==> config.mk <==
export PLATFORM = asap7
export DESIGN_NAME = fifo_rr_stripe
export DESIGN_NICKNAME = d
export VERILOG_FILES = /design/src/rtl/fifo_rr_stripe.sv
export SDC_FILE = /design/constraint.sdc
export NUM_CORES = 2
export LEC_CHECK = 0
export BUFFER_PORTS_ARGS = -buffer_cell BUFx2_ASAP7_75t_R
export CORE_UTILIZATION = 35
export CORNER = BC
export CTS_CLUSTER_DIAMETER = 15
export DETAILED_ROUTE_END_ITERATION = 16
export PLACE_DENSITY = 0.6
export SYNTH_ARGS = -nofsm -noshare
export SYNTH_HDL_FRONTEND = slang
export SYNTH_SLANG_ARGS = --single-unit
==> constraint.sdc <==
# times in ps, capacitances in fF
create_clock -name CLK -period 230 [get_ports CLK]
set_input_delay 23 -clock CLK [delete_from_list [all_inputs] [get_ports CLK]]
set_output_delay 23 -clock CLK [all_outputs]
set_load 0.5 [all_outputs]
==> src/rtl/fifo_rr_stripe.sv <==
// Round-robin striped FIFO: LANES lane queues of DEPTH entries, global order preserved.
// Define FIFO_RR_LEVEL_EN to add the registered occupancy output `level`.
module fifo_rr_stripe #(
  parameter int unsigned WIDTH = 704,
  parameter int unsigned LANES = 2,
  parameter int unsigned DEPTH = 1
) (
  input  logic             CLK,
  input  logic             nRST,
  input  logic             in_enq__ENA,
  input  logic [WIDTH-1:0] in_enq_v,
  output logic             in_enq__RDY,
  input  logic             out_deq__ENA,
  output logic             out_deq__RDY,
  output logic [WIDTH-1:0] out_first,
  output logic             out_first__RDY
`ifdef FIFO_RR_LEVEL_EN
  ,
  output logic [$clog2(LANES*DEPTH+1)-1:0] level
`endif
);

  localparam int unsigned LaneW = (LANES > 1) ? $clog2(LANES) : 1;
  localparam int unsigned IdxW  = (DEPTH > 1) ? $clog2(DEPTH) : 1;
  localparam int unsigned CntW  = $clog2(DEPTH + 1);
  localparam int unsigned Cap   = LANES * DEPTH;
  localparam int unsigned AddrW = (Cap > 1) ? $clog2(Cap) : 1;

  localparam logic [LaneW-1:0] LastLane = LaneW'(LANES - 1);
  localparam logic [IdxW-1:0]  LastIdx  = IdxW'(DEPTH - 1);
  localparam logic [CntW-1:0]  FullCnt  = CntW'(DEPTH);

  logic [LaneW-1:0] r_wptr;
  logic [LaneW-1:0] r_rptr;
  logic [IdxW-1:0]  r_head    [LANES];
  logic [IdxW-1:0]  r_tail    [LANES];
  logic [CntW-1:0]  r_cnt     [LANES];
  logic [CntW-1:0]  w_cnt_nxt [LANES];
  logic [WIDTH-1:0] r_mem     [Cap];

  logic             w_enq_fire;
  logic             w_deq_fire;
  logic             w_deq_rdy;
  logic             w_all_empty;
  logic             w_all_full;
  logic [AddrW-1:0] w_waddr;
  logic [AddrW-1:0] w_raddr;

  function automatic logic [LaneW-1:0] lane_inc(input logic [LaneW-1:0] p);
    return (p == LastLane) ? '0 : p + LaneW'(1);
  endfunction

  function automatic logic [IdxW-1:0] idx_inc(input logic [IdxW-1:0] i);
    return (i == LastIdx) ? '0 : i + IdxW'(1);
  endfunction

  // Lanes are packed into one flat RAM, DEPTH consecutive words per lane.
  function automatic logic [AddrW-1:0] ram_addr(input logic [LaneW-1:0] lane,
                                                input logic [IdxW-1:0]  idx);
    return AddrW'(32'(lane) * DEPTH + 32'(idx));
  endfunction

  assign in_enq__RDY    = (r_cnt[r_wptr] != FullCnt);
  assign w_deq_rdy      = (r_cnt[r_rptr] != '0);
  assign out_deq__RDY   = w_deq_rdy;
  assign out_first__RDY = w_deq_rdy;

  assign w_enq_fire = in_enq__ENA && in_enq__RDY;
  assign w_deq_fire = out_deq__ENA && w_deq_rdy;

  assign w_waddr = ram_addr(r_wptr, r_tail[r_wptr]);
  assign w_raddr = ram_addr(r_rptr, r_head[r_rptr]);

  always_comb begin
    out_first = '0;
    if (w_deq_rdy) begin
      out_first = r_mem[w_raddr];
    end
  end

  // Same-lane enq+deq cancels out; different lanes move independently.
  always_comb begin
    for (int unsigned l = 0; l < LANES; l++) begin
      w_cnt_nxt[l] = r_cnt[l];
      if (w_enq_fire && (r_wptr == LaneW'(l))) begin
        w_cnt_nxt[l] = w_cnt_nxt[l] + CntW'(1);
      end
      if (w_deq_fire && (r_rptr == LaneW'(l))) begin
        w_cnt_nxt[l] = w_cnt_nxt[l] - CntW'(1);
      end
    end
  end

  always_ff @(posedge CLK) begin
    if (!nRST) begin
      r_wptr <= '0;
      r_rptr <= '0;
      for (int unsigned l = 0; l < LANES; l++) begin
        r_cnt[l]  <= '0;
        r_head[l] <= '0;
        r_tail[l] <= '0;
      end
    end else begin
      if (w_enq_fire) begin
        r_tail[r_wptr] <= idx_inc(r_tail[r_wptr]);
        r_wptr         <= lane_inc(r_wptr);
      end
      if (w_deq_fire) begin
        r_head[r_rptr] <= idx_inc(r_head[r_rptr]);
        r_rptr         <= lane_inc(r_rptr);
      end
      for (int unsigned l = 0; l < LANES; l++) begin
        r_cnt[l] <= w_cnt_nxt[l];
      end
    end
  end

  // Payload RAM is deliberately left out of reset.
  always_ff @(posedge CLK) begin
    if (nRST && w_enq_fire) begin
      r_mem[w_waddr] <= in_enq_v;
    end
  end

`ifdef FIFO_RR_LEVEL_EN
  localparam int unsigned LvlW = $clog2(Cap + 1);

  logic [LvlW-1:0] r_level;

  always_ff @(posedge CLK) begin
    if (!nRST) begin
      r_level <= '0;
    end else if (w_enq_fire && !w_deq_fire) begin
      r_level <= r_level + LvlW'(1);
    end else if (w_deq_fire && !w_enq_fire) begin
      r_level <= r_level - LvlW'(1);
    end
  end

  assign level = r_level;
`endif

  always_comb begin
    w_all_empty = 1'b1;
    w_all_full  = 1'b1;
    for (int unsigned l = 0; l < LANES; l++) begin
      if (r_cnt[l] != '0)     w_all_empty = 1'b0;
      if (r_cnt[l] != FullCnt) w_all_full = 1'b0;
    end
  end

  // Striping keeps the pointers aligned whenever every lane is empty or every lane is full.
  always_ff @(posedge CLK) begin
    if (nRST && (w_all_empty || w_all_full)) begin
      assert (r_rptr == r_wptr);
    end
  end

endmodule

# Yosys cells after proc, flatten, opt, wreduce, memory -nomap -nowiden
# Memories as Yosys holds them, arrays and structs flattened. A register that Yosys moved wholly into a read port is not among the register bits.
# Index checks and enable logic that the tools add are counted.
# W data, S select, Z words.
[totals]
mem_count = 4
wordCells = 65
ramBits = 1414
reg_bits = 2
inputBits = 708
[mem_list]
columns = ["memory", "words", "word_bits", "read_ports", "rd_clocked_by_memory_dff", "wr", "line_no", "rtl"]
rows = [
  ["r_mem", 2, 704, 1, 0, 1, "39", "logic [WIDTH-1:0] r_mem [Cap];"],
  ["r_cnt", 2, 1, 4, 2, 2, "37", "logic [CntW-1:0] r_cnt [LANES];"],
  ["r_head", 2, 1, 1, 1, 2, "35", "logic [IdxW-1:0] r_head [LANES];"],
  ["r_tail", 2, 1, 1, 1, 2, "36", "logic [IdxW-1:0] r_tail [LANES];"],
]
[classes]
n_bitwise = 5
mux = 35
n_reduce_logical = 9
add_sub_neg = 10
[op_table]
columns = ["cell", "n"]
rows = [
  ["$mux W704", 1],
  ["$mux W1", 34],
  ["$logic_and A1 B1 Y1", 7],
  ["$add A1 B1 Y1 const B", 6],
  ["$not A1 Y1", 3],
  ["$add A1 B1 Y1", 2],
  ["$or A1 B1 Y1", 2],
  ["$reduce_or A1 Y1", 2],
  ["$sub A1 B1 Y1 const B", 2],
]

# Longest topological paths before layout
[logic_depth]
depth_word = 7
mapped_depth = 9

# Worst setup path after synthesis
# Ideal clock, no wire load.
[synth_timing]
path_kind = "reg-to-output"
startpoint = "register (tool-made name)"
endpoint = "output port out_first[106]"
stages_incl_launch_ff = 9
arrival_ps = 192.7
path_buffers = 3
setup_slack_ps = 14.3
required_time_ps = 207.0
cell_sequence = "DFFHQNx1 AND2x2 AO21x1 XNOR2x2 BUFx3 BUFx3 BUFx3 NAND2x1 OA211x2"
[synth_lines]
columns = ["item", "line_no", "rtl"]
rows = [
  ["end: declaration", "15", "output logic [WIDTH-1:0] out_first,"],
]

==> results.md <==
- The run finished, with violations left.
- The checks that failed: setup timing.
- The setup slack of the most critical reg-to-reg path is -50 ps.
- For the pin with the worst max-slew slack, the measured transition is between 100 and 150 ps.
- For this run, asynchronously set or reset flops after synthesis account for 0.
- The leading register cell type out of synthesis is DFFHQNx1_ASAP7_75t_R.
- Setup repair after global routing could not meet its margin everywhere.
- The final clock skew is between 10 and 15 ps.
- The summed instance area of the synthesized netlist is 942 um2.
- In this run the static leakage power is about 860 nW.
- Timing would allow up to 2760 MHz.
- The number of nets still failing antenna checks after routing is 0.
- CTS placed an instance of BUFx16f_ASAP7_75t_R at the clock tree root.
- 0 antenna diodes ended up in the layout.
- The number of warnings printed during yosys synthesis is 1.
- The maximum ir drop on the vdd rail is between 10,000 and 15,000 uV.
- The critical path endpoint category is an output pin.
- The final hold violation count is 0.
- The overall die height is between 50 and 60 um.
- After synthesis the netlist holds a flip-flop and latch count of between 1k and 1.5k.
- The die extent in x is approximately 54 um.
- After detailed routing, the average wire length per cell comes to about 2.7 um.
- Across every metal layer, demand over resource in global routing totals 0.133.
- The area enclosed by the die boundary is 2900 um2.
- In this run the worst path has a maximum fanout of 11.
- By area the synthesized netlist is led by DFFHQNx1_ASAP7_75t_R, OA211x2_ASAP7_75t_R, OA21x2_ASAP7_75t_R, INVx1_ASAP7_75t_R, AND3x1_ASAP7_75t_R.
- The worst hold path belongs to the class primary input to flop.
- Row generation in the floorplan step produced approximately 190 rows.
- The HPWL reported at the end of detailed placement is between 20 and 25 mm.
- The total DRC errors in the routed layout is 0.
- Counting distinct cell types in the post-synthesis netlist gives 25.
- Synthesis produced a netlist with a net count of roughly 8.5k.
- In the final layout, the multi-input gates occupy between 400 and 500 um2.
- In this run the deepest clock path goes through 3 buffers.
- The startpoint-to-endpoint class of the critical path is flop to output pin.
- After the first detailed-routing iteration, the DRC count stood at between 2k and 2.5k.
- The clock-pin slew reported for the worst setup and hold paths after clock tree synthesis is 13 ps.
- The sequential area share after synthesis is 0.439.
- The later pin in the worst-skew pair is clocked with a latency of 83 ps.
- After synthesis, the most frequently instantiated cells are INVx1_ASAP7_75t_R, DFFHQNx1_ASAP7_75t_R, AND3x1_ASAP7_75t_R, OA211x2_ASAP7_75t_R.
- Of all cell types, the one taking the most synthesized area is DFFHQNx1_ASAP7_75t_R.
- The synthesized instance count is slightly below 8k.
- The CTS tree is built.
- Once routing completed, OpenROAD measured the worst setup slack at -133 ps.
- The initial utilization of the core area, before any placement, comes to 0.352.
- The register area is slightly above 400 um2.
- In the routed layout, each cell is associated on average with a via count of about 7.2.
- The final critical-path required period is approximately 360 ps.
- The core region is around 2700 um2.
- Yosys instantiated no cell more often than INVx1_ASAP7_75t_R.
- The non-filler instance count after layout is around 13k.
- In the final layout, the share of cells above drive strength 1 is 0.560.
- Of the post-synthesis cell area, the dominant cell type holds 0.439.
- Fill cells in the final layout number 12.4k.
- The total CTS buffers is 80.
- For this run, the detailed router's first-pass iteration total came to 5.
- The combinational fraction of design power is 0.460.
- The sort of element at the start of the critical path is a flop.
- The via count of the first global-routing pass is roughly 76k.
- The area growth from synthesis to layout is 43.2%.
- Once placement completed, the tool counted placed cells totaling ~9.5k.
- The total clock sinks is 1,418.
- The tightest slew margin relative to the limit is 0.569.
- In the finished design, the share of the clock period the worst path needs comes to 1.58.
- After detailed routing, the total wire length is ~35 mm.
- Max-cap violations in this run came to 0.
- The first global-routing pass estimated 47.5 mm of wire.
- The H-tree was split into 3 levels.
- The part of the total power dissipated in the clock network is 0.167.
- The maximum number of pins on one net before global-route repair is 67.
- The quantity of I/O buffers inserted on ports is 1,414.
- The data arrival time at the worst-slack endpoint is 340 ps.
- Internal power comes to ~0.037 W.
- The residual overflow from global routing is 0.
- The post-synthesis area per instance is approximately 0.12 um2.
- At the end of routability-driven placement, the weighted congestion stood at 0.621.
- The power per cell area is 41,100 nW/um2.
- Summing over every cut layer, the via total after detailed routing is about 93k.
- Setup violations remaining at the end of the flow were counted as roughly 2k.
- Of the total power, registers draw 0.373.
- The top-level port count is approximately 1.4k.
- Of the total power, the share spent switching nets is 0.326.
- The number of max-slew violations in the final report was 0.
- The reported net switching power is 0.0181 W.
- The post-route setup TNS is -98,157 ps.
- The number of nets in the finished design is 13.0k.
- STA puts the critical path data required time at roughly 210 ps.
[layout make-up]
type	instances	area share
timing repair buffer	5077	0.297
sequential	1418	0.307
inverter	1420	0.0460
clock buffer	124	0.0318
tap	575	0.0124
clock inverter	21	0.00285
multi-input combinational	4262	0.303
[per-stage QoR]
| stage | instance area (um2) | power [W] | util | setup WS (ps) | hold slack [ps] |
|---|---|---|---|---|---|
| finish | 1350 | 0.0555 | 0.505 | -133 | 3.08 |
| global route | 1350 | 0.0570 | 0.505 | -150 | -0.217 |
| global placement | 1060 | 0.0439 | 0.396 | -34.7 | 41.6 |
| floorplan | 942 | 0.0374 | - | 14.3 | 34.3 |
| CTS | 1250 | 0.0541 | 0.467 | -137 | -53.6 |
| detailed placement | 1060 | 0.0440 | 0.396 | -33.9 | 41.7 |
[power by group through the flow]
| stage | combinational (W) | sequential [W] | clock, W |
|---|---|---|---|
| finish | 0.0255 | 0.0207 | 0.00929 |
| global route | 0.0265 | 0.0209 | 0.00957 |
| CTS | 0.0241 | 0.0206 | 0.00932 |
| detailed placement | 0.0231 | 0.0210 | 0 |
| global placement | 0.0230 | 0.0210 | 0 |
| floorplan | 0.0168 | 0.0207 | 0 |
[registers in the layout, summed over array words and instances, names as in the netlist, named ones only]
register and count:
r_rptr 1, r_cnt 2, r_mem 1408, r_head 2, r_wptr 1, r_tail 2
[cell families after synthesis]
family,count (synthesis),synth area share
compound gates,2125,0.234
xor+xnor,4,0.000681
buf+inv,2126,0.128
flops,1418,0.439
simple gates,2133,0.199
[worst max-delay path, cell delays in order (launching register included)]
cell and delay (ps):
DFFHQNx1_ASAP7_75t_R 43, AND2x2_ASAP7_75t_R 18, AO21x1_ASAP7_75t_R 13, XNOR2x2_ASAP7_75t_R 30, BUFx12f_ASAP7_75t_R 15, BUFx12f_ASAP7_75t_R 21
BUFx12f_ASAP7_75t_R 15, BUFx3_ASAP7_75t_R 21, BUFx6f_ASAP7_75t_R 14, NAND2x1_ASAP7_75t_R 7, OA211x2_ASAP7_75t_R 21, BUFx2_ASAP7_75t_R 13
[what timing repair did]
action	CTS	global route
hold buffers	1937	1239
cloned	3	25
setup buffers	3	16
endpoints found under the setup margin	2066	2099
pin swaps	0	31
resized for setup	30	147
hold endpoints to repair	1418	998
[cell usage in the layout, fill, tap and decap left out, types with 2 or more instances in the layout]
cell type / n
BUFx4f_ASAP7_75t_R: 24
OR3x1_ASAP7_75t_R: 704
OA21x2_ASAP7_75t_R: 707
NAND2x2_ASAP7_75t_R: 19
AO21x2_ASAP7_75t_R: 235
CKINVDCx12_ASAP7_75t_R: 2
AO21x1_ASAP7_75t_R: 475
XNOR2x2_ASAP7_75t_R: 3
INVx5_ASAP7_75t_R: 4
BUFx16f_ASAP7_75t_R: 11
AND3x1_ASAP7_75t_R: 708
CKINVDCx16_ASAP7_75t_R: 2
AND2x2_ASAP7_75t_R: 6
BUFx12f_ASAP7_75t_R: 31
BUFx2_ASAP7_75t_R: 4553
BUFx24_ASAP7_75t_R: 87
BUFx6f_ASAP7_75t_R: 239
BUFx4_ASAP7_75t_R: 4
BUFx12_ASAP7_75t_R: 11
INVx3_ASAP7_75t_R: 10
INVx1_ASAP7_75t_R: 1420
OA211x2_ASAP7_75t_R: 708
NAND2x1_ASAP7_75t_R: 689
DFFHQNx1_ASAP7_75t_R: 1418
BUFx10_ASAP7_75t_R: 2
BUFx3_ASAP7_75t_R: 239
[layer usage]
metal  global-route usage  up-vias  routed length, um
M7                      0        -                  0
M6                0.00112       10                 40
M5                 0.0502       32               1870
M4                 0.0659     1411               5420
M3                  0.259     8271              16800
M2                  0.277    48800              11300
M1                      -    34500                  -
[final timing paths]
check,startpoint,to,depth (start not counted)
worst max-delay path,flop,out_first[46],11
worst max register to register,r_cnt[1]$_SDFF_PN0_,r_mem[1][362]$_DFFE_PP_,8
worst min-delay path,in_enq_v[610],r_mem[1][610]$_DFFE_PP_,6
worst min register to register,r_tail[1]$_SDFF_PP0_,r_tail[1]$_SDFF_PP0_,2
No activity file was read; power rests on OpenSTA's default activity.
